--- config.mk ---
export PLATFORM = asap7
export DESIGN_NAME = score_display_sequencer
export DESIGN_NICKNAME = d
export VERILOG_FILES = /design/src/rtl/score_display_sequencer_pkg.sv /design/src/rtl/score_display_sequencer_bin2bcd.sv /design/src/rtl/score_display_sequencer.sv
export SDC_FILE = /design/constraint.sdc
export NUM_CORES = 1
export LEC_CHECK = 0
export BUFFER_PORTS_ARGS = -buffer_cell BUFx2_ASAP7_75t_R
export CAP_MARGIN = 20
export CELL_PAD_IN_SITES_DETAIL_PLACEMENT = 1
export CELL_PAD_IN_SITES_GLOBAL_PLACEMENT = 2
export CORE_MARGIN = 2.5
export CORE_UTILIZATION = 40
export CORNER = TC
export CTS_CLUSTER_DIAMETER = 50
export DETAILED_ROUTE_END_ITERATION = 6
export PLACE_DENSITY_LB_ADDON = 0.1
export SETUP_SLACK_MARGIN = 2.0
export SLEW_MARGIN = 20
export SYNTH_ARGS = -nofsm -noshare
export SYNTH_HDL_FRONTEND = slang
export SYNTH_SLANG_ARGS = --single-unit
export TNS_END_PERCENT = 1
--- constraint.sdc ---
# times in ps, capacitances in fF
create_clock -name clk_i -period 910 [get_ports clk_i]
set_input_delay 91 -clock clk_i [delete_from_list [all_inputs] [get_ports clk_i]]
set_output_delay 91 -clock clk_i [all_outputs]
set_load 0.5 [all_outputs]
--- src/rtl/score_display_sequencer_pkg.sv ---
// Shared types, constants and parameter-legality helpers for the score display sequencer.
package score_display_pkg;

    typedef enum logic [1:0] {
        ST_IDLE     = 2'd0,
        ST_ANNOUNCE = 2'd1,
        ST_DIGIT    = 2'd2,
        ST_GAP      = 2'd3
    } state_t;

    localparam logic [3:0] BLANK_CODE = 4'hF;

    function automatic int pow10(input int n);
        int r;
        r = 1;
        for (int i = 0; i < n; i++) r = r * 10;
        return r;
    endfunction

    // The BCD converter must finish well inside the announce window.
    function automatic bit params_legal(input int np, input int sw, input int nd,
                                        input int tc, input int bc, input int dt);
        return (np >= 1) && (np <= 9) && (nd >= 1) && (nd <= 4) && (sw >= 1) &&
               (tc >= 2) && (bc >= 1) && (dt >= 1) && (tc * 2 * bc > sw + 2);
    endfunction

endpackage

--- src/rtl/score_display_sequencer_bin2bcd.sv ---
// Sequential double-dabble binary to BCD converter, one bit per cycle,
// saturating to all nines when the value does not fit in NUM_DIGITS digits.
module bin2bcd_seq
    import score_display_pkg::*;
#(
    parameter int SCORE_W    = 8,
    parameter int NUM_DIGITS = 2
) (
    input  logic                    clk_i,
    input  logic                    rst_ni,
    input  logic                    clear_i,
    input  logic                    start_i,
    input  logic [SCORE_W-1:0]      bin_i,
    output logic [4*NUM_DIGITS-1:0] bcd_o,
    output logic                    valid_o
);

    localparam int CNT_W = $clog2(SCORE_W + 1);
    localparam int BCD_W = 4 * NUM_DIGITS;

    logic [SCORE_W-1:0] r_shift;
    logic [BCD_W-1:0]   r_bcd;
    logic [CNT_W-1:0]   r_count;
    logic               r_busy;
    logic               r_valid;
    logic               r_sat;
    logic [BCD_W-1:0]   w_adjusted;
    logic               w_limitHit;

    assign w_limitHit = {{(64-SCORE_W){1'b0}}, bin_i} >= 64'(pow10(NUM_DIGITS));

    always_comb begin
        w_adjusted = r_bcd;
        for (int i = 0; i < NUM_DIGITS; i++) begin
            if (r_bcd[4*i +: 4] >= 4'd5) w_adjusted[4*i +: 4] = r_bcd[4*i +: 4] + 4'd3;
        end
    end

    always_ff @(posedge clk_i or negedge rst_ni) begin
        if (!rst_ni) begin
            r_shift <= '0;
            r_bcd   <= '0;
            r_count <= '0;
            r_busy  <= 1'b0;
            r_valid <= 1'b0;
            r_sat   <= 1'b0;
        end else if (clear_i) begin
            r_shift <= '0;
            r_bcd   <= '0;
            r_count <= '0;
            r_busy  <= 1'b0;
            r_valid <= 1'b0;
            r_sat   <= 1'b0;
        end else if (start_i) begin
            r_shift <= bin_i;
            r_bcd   <= '0;
            r_count <= CNT_W'(SCORE_W);
            r_busy  <= 1'b1;
            r_valid <= 1'b0;
            r_sat   <= w_limitHit;
        end else if (r_busy) begin
            r_bcd   <= BCD_W'({w_adjusted, r_shift[SCORE_W-1]});
            r_shift <= r_shift << 1;
            r_count <= r_count - CNT_W'(1);
            if (r_count == CNT_W'(1)) begin
                r_busy  <= 1'b0;
                r_valid <= 1'b1;
            end
        end
    end

    assign bcd_o   = r_sat ? {NUM_DIGITS{4'd9}} : r_bcd;
    assign valid_o = r_valid;

endmodule

--- src/rtl/score_display_sequencer.sv ---
// Sequences N players' scores onto a multiplexed BCD digit bus: blinking player
// announce, score digits MSD to LSD with leading-zero blanking, then a blank gap.
module score_display_sequencer
    import score_display_pkg::*;
#(
    parameter int NUM_PLAYERS = 2,
    parameter int SCORE_W     = 8,
    parameter int NUM_DIGITS  = 2,
    parameter int TICK_CYCLES = 1048576,
    parameter int BLINK_COUNT = 5,
    parameter int DIGIT_TICKS = 2,
    parameter int LZ_BLANK    = 1
) (
    input  logic                           clk_i,
    input  logic                           rst_ni,
    input  logic                           enable_i,
    input  logic                           hold_i,
    input  logic [NUM_PLAYERS*SCORE_W-1:0] scores_i,
    output logic [3:0]                     digit_o,
    output logic [NUM_DIGITS-1:0]          segment_select_o,
    output logic [3:0]                     player_o,
    output logic [1:0]                     state_o,
    output logic                           frame_done_o
);

    localparam int TICK_W  = $clog2(TICK_CYCLES);
    localparam int PHASE_W = $clog2(2 * BLINK_COUNT);
    localparam int DTICK_W = $clog2(DIGIT_TICKS + 1);
    localparam int IDX_W   = $clog2(NUM_DIGITS + 1);

    if (!params_legal(NUM_PLAYERS, SCORE_W, NUM_DIGITS, TICK_CYCLES, BLINK_COUNT, DIGIT_TICKS)) begin : g_param_check
        $error("score_display_sequencer: illegal parameter combination");
    end

    state_t                  r_state, w_stateNext;
    logic [TICK_W-1:0]       r_tickCnt, w_tickNext;
    logic [PHASE_W-1:0]      r_phase, w_phaseNext;
    logic [IDX_W-1:0]        r_idx, w_idxNext;
    logic [DTICK_W-1:0]      r_dticks, w_dticksNext;
    logic [3:0]              r_player, w_playerNext;
    logic [SCORE_W-1:0]      r_snapshot;
    logic                    r_bcdStart;
    logic [3:0]              r_digit, w_digitNext;
    logic [NUM_DIGITS-1:0]   r_segSel, w_selNext;
    logic                    r_frameDone, w_frameDoneNext;
    logic                    w_tick, w_enterAnnounce, w_clear;
    logic [4*NUM_DIGITS-1:0] w_bcd;
    logic                    w_bcdValid, w_nonZero, w_leadingZero;
    logic [3:0]              w_bcdDigit;

    bin2bcd_seq #(.SCORE_W(SCORE_W), .NUM_DIGITS(NUM_DIGITS)) u_bin2bcd (
        .clk_i   (clk_i),
        .rst_ni  (rst_ni),
        .clear_i (w_clear),
        .start_i (r_bcdStart),
        .bin_i   (r_snapshot),
        .bcd_o   (w_bcd),
        .valid_o (w_bcdValid)
    );

    assign w_tick = (r_tickCnt == TICK_W'(TICK_CYCLES - 1));

    always_comb begin
        w_stateNext     = r_state;
        w_tickNext      = hold_i ? r_tickCnt : (w_tick ? '0 : r_tickCnt + TICK_W'(1));
        w_phaseNext     = r_phase;
        w_idxNext       = r_idx;
        w_dticksNext    = r_dticks;
        w_playerNext    = r_player;
        w_enterAnnounce = 1'b0;
        w_frameDoneNext = 1'b0;
        w_clear         = 1'b0;
        if (!enable_i) begin
            w_stateNext  = ST_IDLE;
            w_tickNext   = '0;
            w_phaseNext  = '0;
            w_idxNext    = '0;
            w_dticksNext = '0;
            w_playerNext = '0;
            w_clear      = 1'b1;
        end else if (!hold_i) begin
            case (r_state)
                ST_IDLE: begin
                    w_stateNext     = ST_ANNOUNCE;
                    w_tickNext      = '0;
                    w_phaseNext     = '0;
                    w_playerNext    = '0;
                    w_enterAnnounce = 1'b1;
                end
                ST_ANNOUNCE: if (w_tick) begin
                    if (r_phase == PHASE_W'(2 * BLINK_COUNT - 1)) begin
                        w_stateNext  = ST_DIGIT;
                        w_idxNext    = IDX_W'(NUM_DIGITS - 1);
                        w_dticksNext = '0;
                    end else begin
                        w_phaseNext = r_phase + PHASE_W'(1);
                    end
                end
                ST_DIGIT: if (w_tick) begin
                    if (r_dticks == DTICK_W'(DIGIT_TICKS - 1)) begin
                        w_dticksNext = '0;
                        if (r_idx == '0) w_stateNext = ST_GAP;
                        else             w_idxNext   = r_idx - IDX_W'(1);
                    end else begin
                        w_dticksNext = r_dticks + DTICK_W'(1);
                    end
                end
                ST_GAP: if (w_tick) begin
                    w_stateNext     = ST_ANNOUNCE;
                    w_phaseNext     = '0;
                    w_enterAnnounce = 1'b1;
                    if (r_player == 4'(NUM_PLAYERS - 1)) begin
                        w_playerNext    = '0;
                        w_frameDoneNext = 1'b1;
                    end else begin
                        w_playerNext = r_player + 4'd1;
                    end
                end
                default: w_stateNext = ST_IDLE;
            endcase
        end
    end

    // Outputs are decoded from the next-state values so they register alongside the state.
    always_comb begin
        w_digitNext = BLANK_CODE;
        w_selNext   = '0;
        w_nonZero   = 1'b0;
        w_bcdDigit  = w_bcd[int'(w_idxNext)*4 +: 4];
        for (int i = 0; i < NUM_DIGITS; i++) begin
            if (i >= int'(w_idxNext) && w_bcd[4*i +: 4] != 4'd0) w_nonZero = 1'b1;
        end
        w_leadingZero = (LZ_BLANK != 0) && (w_idxNext != '0) && !w_nonZero;
        case (w_stateNext)
            ST_ANNOUNCE: begin
                w_selNext   = NUM_DIGITS'(1);
                w_digitNext = w_phaseNext[0] ? BLANK_CODE : w_playerNext + 4'd1;
            end
            ST_DIGIT: begin
                w_selNext   = NUM_DIGITS'(1) << w_idxNext;
                w_digitNext = (w_leadingZero || !w_bcdValid) ? BLANK_CODE : w_bcdDigit;
            end
            default: ;
        endcase
    end

    always_ff @(posedge clk_i or negedge rst_ni) begin
        if (!rst_ni) begin
            r_state     <= ST_IDLE;
            r_tickCnt   <= '0;
            r_phase     <= '0;
            r_idx       <= '0;
            r_dticks    <= '0;
            r_player    <= '0;
            r_snapshot  <= '0;
            r_bcdStart  <= 1'b0;
            r_digit     <= BLANK_CODE;
            r_segSel    <= '0;
            r_frameDone <= 1'b0;
        end else begin
            r_state     <= w_stateNext;
            r_tickCnt   <= w_tickNext;
            r_phase     <= w_phaseNext;
            r_idx       <= w_idxNext;
            r_dticks    <= w_dticksNext;
            r_player    <= w_playerNext;
            r_bcdStart  <= w_enterAnnounce;
            r_digit     <= w_digitNext;
            r_segSel    <= w_selNext;
            r_frameDone <= w_frameDoneNext;
            if (w_enterAnnounce) r_snapshot <= scores_i[int'(w_playerNext)*SCORE_W +: SCORE_W];
        end
    end

    assign digit_o          = r_digit;
    assign segment_select_o = r_segSel;
    assign player_o         = r_player;
    assign state_o          = r_state;
    assign frame_done_o     = r_frameDone;

endmodule

==> results of run 1 <==
[critical path, stage by stage, from the launching register on]
cell and delay [ps]:
DFFASRHQNx1 73, OR4x2 61, OR5x1 93, OR2x2 48, AOI21x1 56, INVx1 19, OR3x1 61, OAI22x1 24
[cell type report]
type | instances | area share (%)
tie cells | 73 | 4.63
inverters | 34 | 2.18
clock inverters | 3 | 0.338
repair buffers | 33 | 3.51
flip-flops and latches | 73 | 40.2
clock buffers | 13 | 2.43
multi-input cells | 273 | 42.9
well taps | 90 | 3.81
[stage by stage]
step	cell area (um^2)	hold slack (ps)
final	68.9	36.4
after floorplan	64.3	54.1
after global placement	67.0	56.2
after detailed placement	67.0	56.5
after CTS	68.9	37.3
after global routing	68.9	33.9
[worst max-delay path by stage]
stage	startpoint	endpoint	slack, ps	cells after the start
6_report	r_tickCnt[18]	r_snapshot[6]	446	7
5_1_grt	r_tickCnt[18]	r_snapshot[6]	430	7
4_1_cts	r_tickCnt[18]	r_snapshot[7]	445	7
3_5_place_dp	hold_i	r_tickCnt[18]	446	8
3_3_place_gp	hold_i	r_tickCnt[18]	450	8
2_1_floorplan	hold_i	r_tickCnt[18]	487	9
[state kept, by name, indices dropped and copies added, names as in the netlist]
register,cells
digit_o,4
frame_done_o,1
player_o,4
r_bcdStart,1
r_dticks,2
r_idx,2
r_phase,4
r_snapshot,8
r_tickCnt,20
segment_select_o,2
state_o,2
u_bin2bcd.r_bcd,8
u_bin2bcd.r_busy,1
u_bin2bcd.r_count,4
u_bin2bcd.r_sat,1
u_bin2bcd.r_shift,8
u_bin2bcd.valid_o,1
[per-layer routing]
| layer | GRT usage, % | up-vias | wire length, um |
|---|---|---|---|
| M5 | 1.41 | 0 | 19 |
| M1 | - | 1533 | - |
| M6 | 0 | 0 | 0 |
| M4 | 2.88 | 23 | 117 |
| M7 | 0 | - | 0 |
| M2 | 12.0 | 2389 | 534 |
| M3 | 9.25 | 122 | 586 |
[kinds of logic after synthesis]
| logic type | Yosys count |
|---|---|
| simple gates | 152 |
| compound gates | 108 |
| flops | 73 |
| buf+inv | 62 |
| xor+xnor | 13 |
| other cells | 1 |
[report_power, final]
part,internal [W],switching (W)
combinational,0.00000887,0.0000132
clock,0.0000356,0.0000350
sequential,0.0000630,0.00000450
total,0.000107,0.0000527
[cells in the mapped netlist, types with 5 or more instances]
master	count
NOR2x1	11
NAND2x1	25
OA21x2	11
AO21x1	12
OAI22x1	13
AND3x1	23
OAI21x1	16
DFFASRHQNx1	73
OR3x1	21
AND2x2	26
OR4x1	11
OR2x2	21
OA211x2	18
INVx1	33
BUFx2	21
AND5x1	5
AOI211x1	10
AOI21x1	17
XNOR2x2	9
==> out/results.tsv, run 1 <==
stage	metric	value	unit
worst_setup_path	criticalPathCategory	flip-flop to flip-flop	
logic_synthesis	synth_comb_area_leader	simple AND/OR/NAND/NOR gates	
worst_setup_path	r2r-start	r_tickCnt[18]	
clock_network	clockBufferDepth	2	
timing	fin_ws	446	ps
grt	grt_pass1_wl	2020	um
clock_network	cts_setup_buffers	0	
grt	track_usage	5.20	%
cells_and_area	post-route-util	46.1	%
route	drtAntennaViolNets	0	
floorplanning	core_area	150	um^2
grt	grt_remaining_overflow	0	
route	drtIter0Drc	74	
cells_and_area	multi_input_area	29.6	um^2
timing	setup_viol	0	
worst_setup_path	regToRegSetupSlack	446	ps
timing	slew_headroom	42.4	%
logic_synthesis	synth_compound_area_share	22.3	%
logic_synthesis	ys.flop_type	DFFASRHQNx1	
worst_setup_path	rr_worst_depth	7	
cells_and_area	area_growth	12.7	%
route	wl_per_cell	2.12	um
timing	min_period_over_period	51.0	%
worst_setup_path	startpoint_type	flip-flop	
power_and_ir_drop	power_density	2330	mW/mm^2
timing	setup_tns	0	ps
timing	fin_crit	464	ps
floorplanning	io_pins	33	
placement	gp_congestion	0.518	
power_and_ir_drop	peakVddDrop	0.000595	V
logic_synthesis	syn_inst	409	
floorplanning	die_h	17.4	um
grt	grt_pass1_vias	3831	
worst_setup_path	end_kind	flip-flop	
placement	dp_slack	446	ps
clock_network	clkSinkCount	73	
cells_and_area	diodes	0	
logic_synthesis	yosysUniqueCellTypes	34	
timing	worst_slew_pin_slew	184	ps
clock_network	cts-resized-gates	0	
placement	io_buffers	32	
worst_setup_path	arrival	506	ps
power_and_ir_drop	p_leak	46.7	nW
worst_setup_path	cp.required	953	ps
grt	grt_max_degree	53	
logic_synthesis	async_flop_share	100	%
clock_network	clkTransAtPathRegs	23	ps
logic_synthesis	synth_xor_area_share	3.41	%
clock_network	cts_max_level	3	
clock_network	numCtsBuffers	9	
floorplanning	start_util	40.9	%
flow_run	cap_viol_max_count	0	
clock_network	cts-root-buf	BUFx4	
cells_and_area	seq_area	27.7	um^2
worst_setup_path	cp_max_fo	11	
logic_synthesis	synth_top_area_share	45.3	%
logic_synthesis	avgSynthCellArea	0.149	um^2
route	via_count	4067	
timing	finClkSkew	4.86	ps
floorplanning	rows	45	
timing	max_freq	2160	MHz
cells_and_area	final_cell_count_no_fill	592	
placement	dp_hpwl	925	um
timing	final_max_slew_viol_count	0	
timing	hold_viol_final	0	
outcome	outcome	completed	
cells_and_area	nNetsFinal	517	
logic_synthesis	synth-seq-cells	73	
clock_network	clk_latency	65	ps
clock_network	cts_tree	done	
cells_and_area	drive_gt1_share	29.1	%
power_and_ir_drop	fin_total_pwr	0.000160	W
logic_synthesis	yosys.area.top_type	DFFASRHQNx1	
route	drtPass1Iterations	4	
floorplanning	die_w	17.4	um
route	drc	0	
logic_synthesis	netlist_area	61.1	um^2
floorplanning	die_area	301	um^2
worst_setup_path	reg2reg_to	r_snapshot[6]	
timing	grt_setup_unrepaired	false	
logic_synthesis	synth_adder_area_share	0	%
logic_synthesis	yosysSeqAreaShare	45.3	%
hold_path	min_path_type	input pin to asynchronous set/reset pin	
route	via_per_inst	6.87	
clock_network	cts_hold_buffers	0	
placement	dp_cells	576	
logic_synthesis	yosys_warnings	1	
route	drt_wl_total	1260	um
cells_and_area	n_fill_cell	956	
logic_synthesis	synth-simple-area-share	22.7	%
cells_and_area	final_cell_mix	73 x DFFASRHQNx1, 73 x TIEHIx1, 33 x INVx1	
logic_synthesis	ys_top_cells_by_area	DFFASRHQNx1 45%, AND2x2 3.7%, NAND2x1 3.6%	
(Power assumes the default switching activity.)
==> run 2: changes to the inputs <==
- clock period: 910 -> 440 ps (I/O delays scaled with it)
==> run 2 against run 1 <==
Sequential power grew 110%. Global-route usage hardly changed. Critical path type unchanged. Die area unchanged. Largest cell class unchanged. Critical path depth rose by 1. Setup slack got worse by 420 ps. Sequential share of layout area shrank 0.70 points. Power increased by 96%.
==> out/results.tsv, run 2 (synthesized netlist as in run 1, its figures left out) <==
stage	metric	value	unit	change
outcome	outcome	completed		
worst_setup_path	criticalPathCategory	flip-flop to flip-flop		
worst_setup_path	cp.required	485	ps	-468 ps
route	drtAntennaViolNets	0		unchanged
clock_network	cts_tree	done		
cells_and_area	nNetsFinal	536		+3.7%
worst_setup_path	r2r-start	r_tickCnt[5]		
route	drc	0		unchanged
timing	holdWs	10.6	ps	-25.8 ps
clock_network	clockBufferDepth	2		unchanged
timing	grt_setup_unrepaired	false		
worst_setup_path	crit_start	r_tickCnt[5]		
cells_and_area	final_cell_mix	73 x DFFASRHQNx1, 73 x TIEHIx1, 41 x BUFx2		
grt	track_usage	5.24	%	+0.036 points
floorplanning	die_w	17.4	um	unchanged
worst_setup_path	startpoint_type	flip-flop		
timing	setup_tns	0	ps	unchanged
timing	setup_viol	0		unchanged
worst_setup_path	end_kind	flip-flop		
clock_network	cts-root-buf	BUFx4		
clock_network	clkTransAtPathRegs	23	ps	about the same
power_and_ir_drop	peakVddDrop	0.00130	V	+120%
timing	fin_crit	409	ps	-54.7 ps
timing	hold_viol_final	0		unchanged
worst_setup_path	rr_worst_depth	8		+1
worst_setup_path	setup.worst_path.end	digit_o[1]		
clock_network	cts_setup_buffers	0		unchanged
hold_path	min_path_type	input pin to asynchronous set/reset pin		
grt	busiest_layer	M2		
floorplanning	die_area	301	um^2	unchanged
timing	min_period_over_period	93.0	%	+42 points
worst_setup_path	cp_max_fo	7		-4
route	via_count	4128		+1.5%
worst_setup_path	regToRegSetupSlack	31	ps	-415 ps
placement	io_buffers	32		unchanged
floorplanning	die_h	17.4	um	unchanged
grt	use_m3	9.40	%	+0.15 points
power_and_ir_drop	power_density	4480	mW/mm^2	+93%
clock_network	clkSinkCount	73		unchanged
floorplanning	rows	45		unchanged
route	drtPass1Iterations	3		-1
timing	finClkSkew	5.13	ps	+0.266 ps
placement	dp_hpwl	961	um	+3.9%
floorplanning	core_area	150	um^2	unchanged
flow_run	cap_viol_max_count	0		unchanged
clock_network	cts_max_level	3		unchanged
cells_and_area	diodes	0		unchanged
grt	grt_pass1_vias	3836		+0.13%
grt	use_m2	12.3	%	+0.26 points
cells_and_area	largest_reg_flops	20		unchanged
worst_setup_path	reg2reg_to	digit_o[1]		
timing	max_freq	2440	MHz	+13%
clock_network	numCtsBuffers	9		unchanged
power_and_ir_drop	fin_total_pwr	0.000314	W	+96%
cells_and_area	regMostFlops	r_tickCnt		
grt	grt_pass1_wl	2040	um	+1.1%
clock_network	clk_latency	65	ps	about the same
worst_setup_path	arrival	454	ps	-53 ps
grt	use_m4	2.64	%	-0.23 points
cells_and_area	post-route-util	46.9	%	+0.82 points
route	drt_wl_total	1290	um	+2.4%
clock_network	cts-resized-gates	0		unchanged
timing	final_max_slew_viol_count	0		unchanged
cells_and_area	drive_gt1_share	31.4	%	+2.3 points
clock_network	cts_hold_buffers	7		+7
route	via_per_inst	6.78		-1.3%
cells_and_area	n_fill_cell	960		+0.42%
placement	gp_congestion	0.532		+2.7%
timing	slew_headroom	33.2	%	-9.2 points
cells_and_area	area_growth	14.7	%	
route	drtIter0Drc	83		+12%
route	wl_per_cell	2.11	um	-0.47%
power_and_ir_drop	p_leak	48.6	nW	+4.1%
timing	worst_slew_pin_slew	214	ps	+29.4 ps
floorplanning	io_pins	33		unchanged
grt	grt_remaining_overflow	0		unchanged
grt	grt_max_degree	44		-17%
floorplanning	start_util	40.9	%	unchanged
==> run 2: how the worst min path moves through the flow <==
| stage | cells after the start | from | endpoint |
|---|---|---|---|
| final | 1 | rst_ni | r_tickCnt[15] |
| after detailed placement | 1 | u_bin2bcd.r_shift[7] | u_bin2bcd.r_bcd[0] |
| after global routing | 1 | rst_ni | r_tickCnt[14] |
| after CTS | 3 | scores_i[4] | r_snapshot[4] |
| after global placement | 1 | u_bin2bcd.r_shift[0] | u_bin2bcd.r_shift[0] |
| after floorplan | 0 | rst_ni | digit_o[0] |
==> run 2: per-layer routing <==
metal | vias to the layer above | routed length (um)
M2 | 2387 | 554
M1 | 1569 | -
M5 | 0 | 22
M6 | 0 | 0
M4 | 25 | 119
M7 | - | 0
M3 | 147 | 592
==> run 2: report_power, final <==
part,switching [W],total (W),internal [W]
Combinational,0.0000280,0.0000482,0.0000202
Clock,0.0000682,0.000126,0.0000580
Sequential,0.00000954,0.000140,0.000130
Total,0.000106,0.000314,0.000209
==> run 2: cell type report <==
type | count | area (um^2) | area share (%)
clock buffer | 12 | 1.37 | 1.95
clock inverter | 2 | 0.160 | 0.229
inverter | 34 | 1.50 | 2.14
multi-input combinational | 273 | 29.6 | 42.2
sequential | 73 | 27.7 | 39.5
tap | 90 | 2.62 | 3.74
tie | 73 | 3.19 | 4.55
timing repair buffer | 52 | 4.02 | 5.74
==> run 2: critical path, cell delays in order, from the launching register on <==
cell,delay [ps]
DFFASRHQNx1,74
OR4x2,57
OR5x1,75
BUFx3,39
OR3x1,30
AND3x1,23
AND3x1,23
OA211x2,48
AOI22x1,20
==> run 2: per-stage QoR <==
step,instances,cell area (um^2),setup WS [ps]
floorplan,481,64.3,43.0
global placement,587,68.0,35.5
detailed placement,587,68.0,30.3
CTS,608,70.1,31.9
global route,609,70.1,20.8
finish,609,70.1,30.9
==> run 3: changes to the inputs <==
- BUFFER_PORTS_ARGS: -buffer_cell BUFx2_ASAP7_75t_R -> -buffer_cell BUFx4_ASAP7_75t_R
- GPL_TIMING_DRIVEN: default -> 0
==> run 3 against run 2 <==
Via count is 1.6% higher. Final cell count up 1.5%. Worst hold slack worse by 6.9 ps. Register-to-register slack got worse by 17 ps. Fmax fell by 4.0%. Clock-buffer cell count is 2 higher. Routed wire length is 1.1% higher. Cell area rose by 2.7%. Combinational power increased by 8.9%. Sequential share of layout area down 1.0 points. Largest power group is now clock.
==> out/results.tsv, run 3 (synthesized netlist as in run 1, its figures left out) <==
stage	metric	value	unit	change
timing	hold_viol_final	0		unchanged
timing	final_max_slew_viol_count	0		unchanged
power_and_ir_drop	power_density	4720	mW/mm^2	+5.2%
timing	slew_headroom	31.6	%	-1.6 points
cells_and_area	largest_reg_flops	20		unchanged
clock_network	clk_latency	64	ps	about the same
clock_network	clkSinkCount	73		unchanged
placement	dp_hpwl	953	um	-0.78%
route	drtPass1Iterations	3		unchanged
power_and_ir_drop	p_leak	52.7	nW	+8.4%
cells_and_area	area_growth	17.8	%	
clock_network	clockBufferDepth	2		unchanged
route	drtIter0Drc	88		+6.0%
floorplanning	core_area	150	um^2	unchanged
timing	min_period_over_period	96.9	%	+3.9 points
placement	dp_cells	602		+2.6%
route	via_per_inst	6.79		+0.12%
route	drtAntennaViolNets	0		unchanged
timing	fin_ws	13.8	ps	-17.1 ps
route	drc	0		unchanged
worst_setup_path	startpoint_type	flip-flop		
floorplanning	io_pins	33		unchanged
clock_network	cts-resized-gates	0		unchanged
hold_path	min_path_type	input pin to asynchronous set/reset pin		
clock_network	cts_max_level	3		unchanged
route	drt_wl_total	1300	um	+1.1%
timing	setup_tns	0	ps	unchanged
floorplanning	die_h	17.4	um	unchanged
timing	finClkSkew	4.08	ps	-1.05 ps
grt	grt_max_degree	74		+68%
grt	grt_remaining_overflow	0		unchanged
clock_network	clkTransAtPathRegs	24	ps	+2 ps
cells_and_area	final_cell_mix	73 x DFFASRHQNx1, 73 x TIEHIx1, 40 x BUFx4		
cells_and_area	multi_input_area	29.6	um^2	unchanged
route	via_count	4194		+1.6%
timing	max_freq	2350	MHz	-4.0%
timing	setup_viol	0		unchanged
cells_and_area	n_fill_cell	972		+1.3%
timing	fin_crit	426	ps	+17.1 ps
timing	grt_setup_unrepaired	false		
cells_and_area	drive_gt1_share	32.6	%	+1.2 points
grt	track_usage	5.37	%	+0.14 points
timing	worst_slew_pin_slew	219	ps	+5.07 ps
clock_network	numCtsBuffers	9		unchanged
placement	gp_congestion	0.546		+2.7%
route	wl_per_cell	2.11	um	-0.38%
cells_and_area	nNetsFinal	543		+1.3%
floorplanning	rows	45		unchanged
cells_and_area	regMostFlops	r_tickCnt		
power_and_ir_drop	peakVddDrop	0.00115	V	-11%
placement	io_buffers	31		-3.1%
clock_network	cts_hold_buffers	0		-7
cells_and_area	seq_area	27.7	um^2	unchanged
floorplanning	die_area	301	um^2	unchanged
grt	grt_pass1_wl	2090	um	+2.5%
clock_network	cts_setup_buffers	0		unchanged
flow_run	cap_viol_max_count	0		unchanged
floorplanning	die_w	17.4	um	unchanged
worst_setup_path	end_kind	flip-flop		
clock_network	cts-root-buf	BUFx4		
worst_setup_path	cp.required	484	ps	about the same
outcome	outcome	completed		
cells_and_area	final_cell_count_no_fill	618		+1.5%
worst_setup_path	criticalPathCategory	flip-flop to flip-flop		
grt	grt_pass1_vias	3999		+4.2%
floorplanning	start_util	40.9	%	unchanged
cells_and_area	diodes	0		unchanged
placement	dp_slack	16.1	ps	-14.2 ps
worst_setup_path	cp_max_fo	10		+3
worst_setup_path	arrival	471	ps	+17 ps
clock_network	cts_tree	done		
-- run 3: changes by cell type in the layout (fill, tap and decap cells not counted) --
cell | previous run | this run
BUFx3 | 11 | 4
BUFx4 | 9 | 40
BUFx6f | 1 | 3
INVx5 | 0 | 1
BUFx10 | 1 | 3
INVx3 | 1 | 0
BUFx2 | 41 | 22
-- run 3: final timing paths --
| check | startpoint | to | slack [ps] | cells past startpoint |
|---|---|---|---|---|
| worst max-delay path | r_tickCnt[18] | r_snapshot[3] | 14 | 10 |
| worst min-delay path | rst_ni | r_tickCnt[6] | 4 | 1 |
| worst max register to register | r_tickCnt[18] | r_snapshot[3] | 14 | 10 |
| worst min register to register | u_bin2bcd.r_shift[7] | u_bin2bcd.r_bcd[0] | 56 | 1 |
| max in group asynchronous | rst_ni | digit_o[3] | 322 | 1 |
| min in group clk_i | scores_i[0] | r_snapshot[0] | 6 | 3 |
-- run 3: final cells by class --
cell class                 instances  share of cell area (%)
buffer                            28                    3.22
clock buffer                      14                    2.47
clock inverter                     2                   0.263
inverter                          34                    2.08
multi-input combinational        273                    41.1
sequential                        73                    38.4
tap                               90                    3.64
tie                               73                    4.43
timing repair buffer              31                    4.39
-- run 3: per-layer routing --
layer	track usage, %	wire (um)	vias up
M1	-	-	1585
M2	12.6	559	2434
M3	9.56	597	153
M4	2.75	121	22
M5	1.51	22	0
M6	0	0	0
M7	0	0	-
-- run 3: stage by stage --
step | hold WS, ps | util (%) | cell area (um^2) | total power, W
global route | 0.581 | 48.2 | 72.0 | 0.000353
global placement | 56.1 | 46.8 | 70.1 | 0.000194
floorplan | 17.3 | - | 64.3 | 0.000178
detailed placement | 56.5 | 46.8 | 70.1 | 0.000194
CTS | 3.55 | 48.2 | 72.0 | 0.000343
finish | 3.65 | 48.2 | 72.0 | 0.000340
-- run 3: where the power goes --
group	total, W	switching [W]	leakage (nW)	internal, W
Combinational	0.0000525	0.0000301	39.3	0.0000224
Sequential	0.000138	0.00000748	10.9	0.000130
Clock	0.000149	0.0000721	2.53	0.0000774
-- run 3: critical path, cell delays in order, from the launching register on --
cell,delay [ps]
DFFASRHQNx1,74
OR4x2,63
OR5x1,63
BUFx6f,30
OR4x1,42
AND3x2,22
OR2x2,23
BUFx6f,18
OR3x1,30
BUFx6f,24
OAI22x1,15
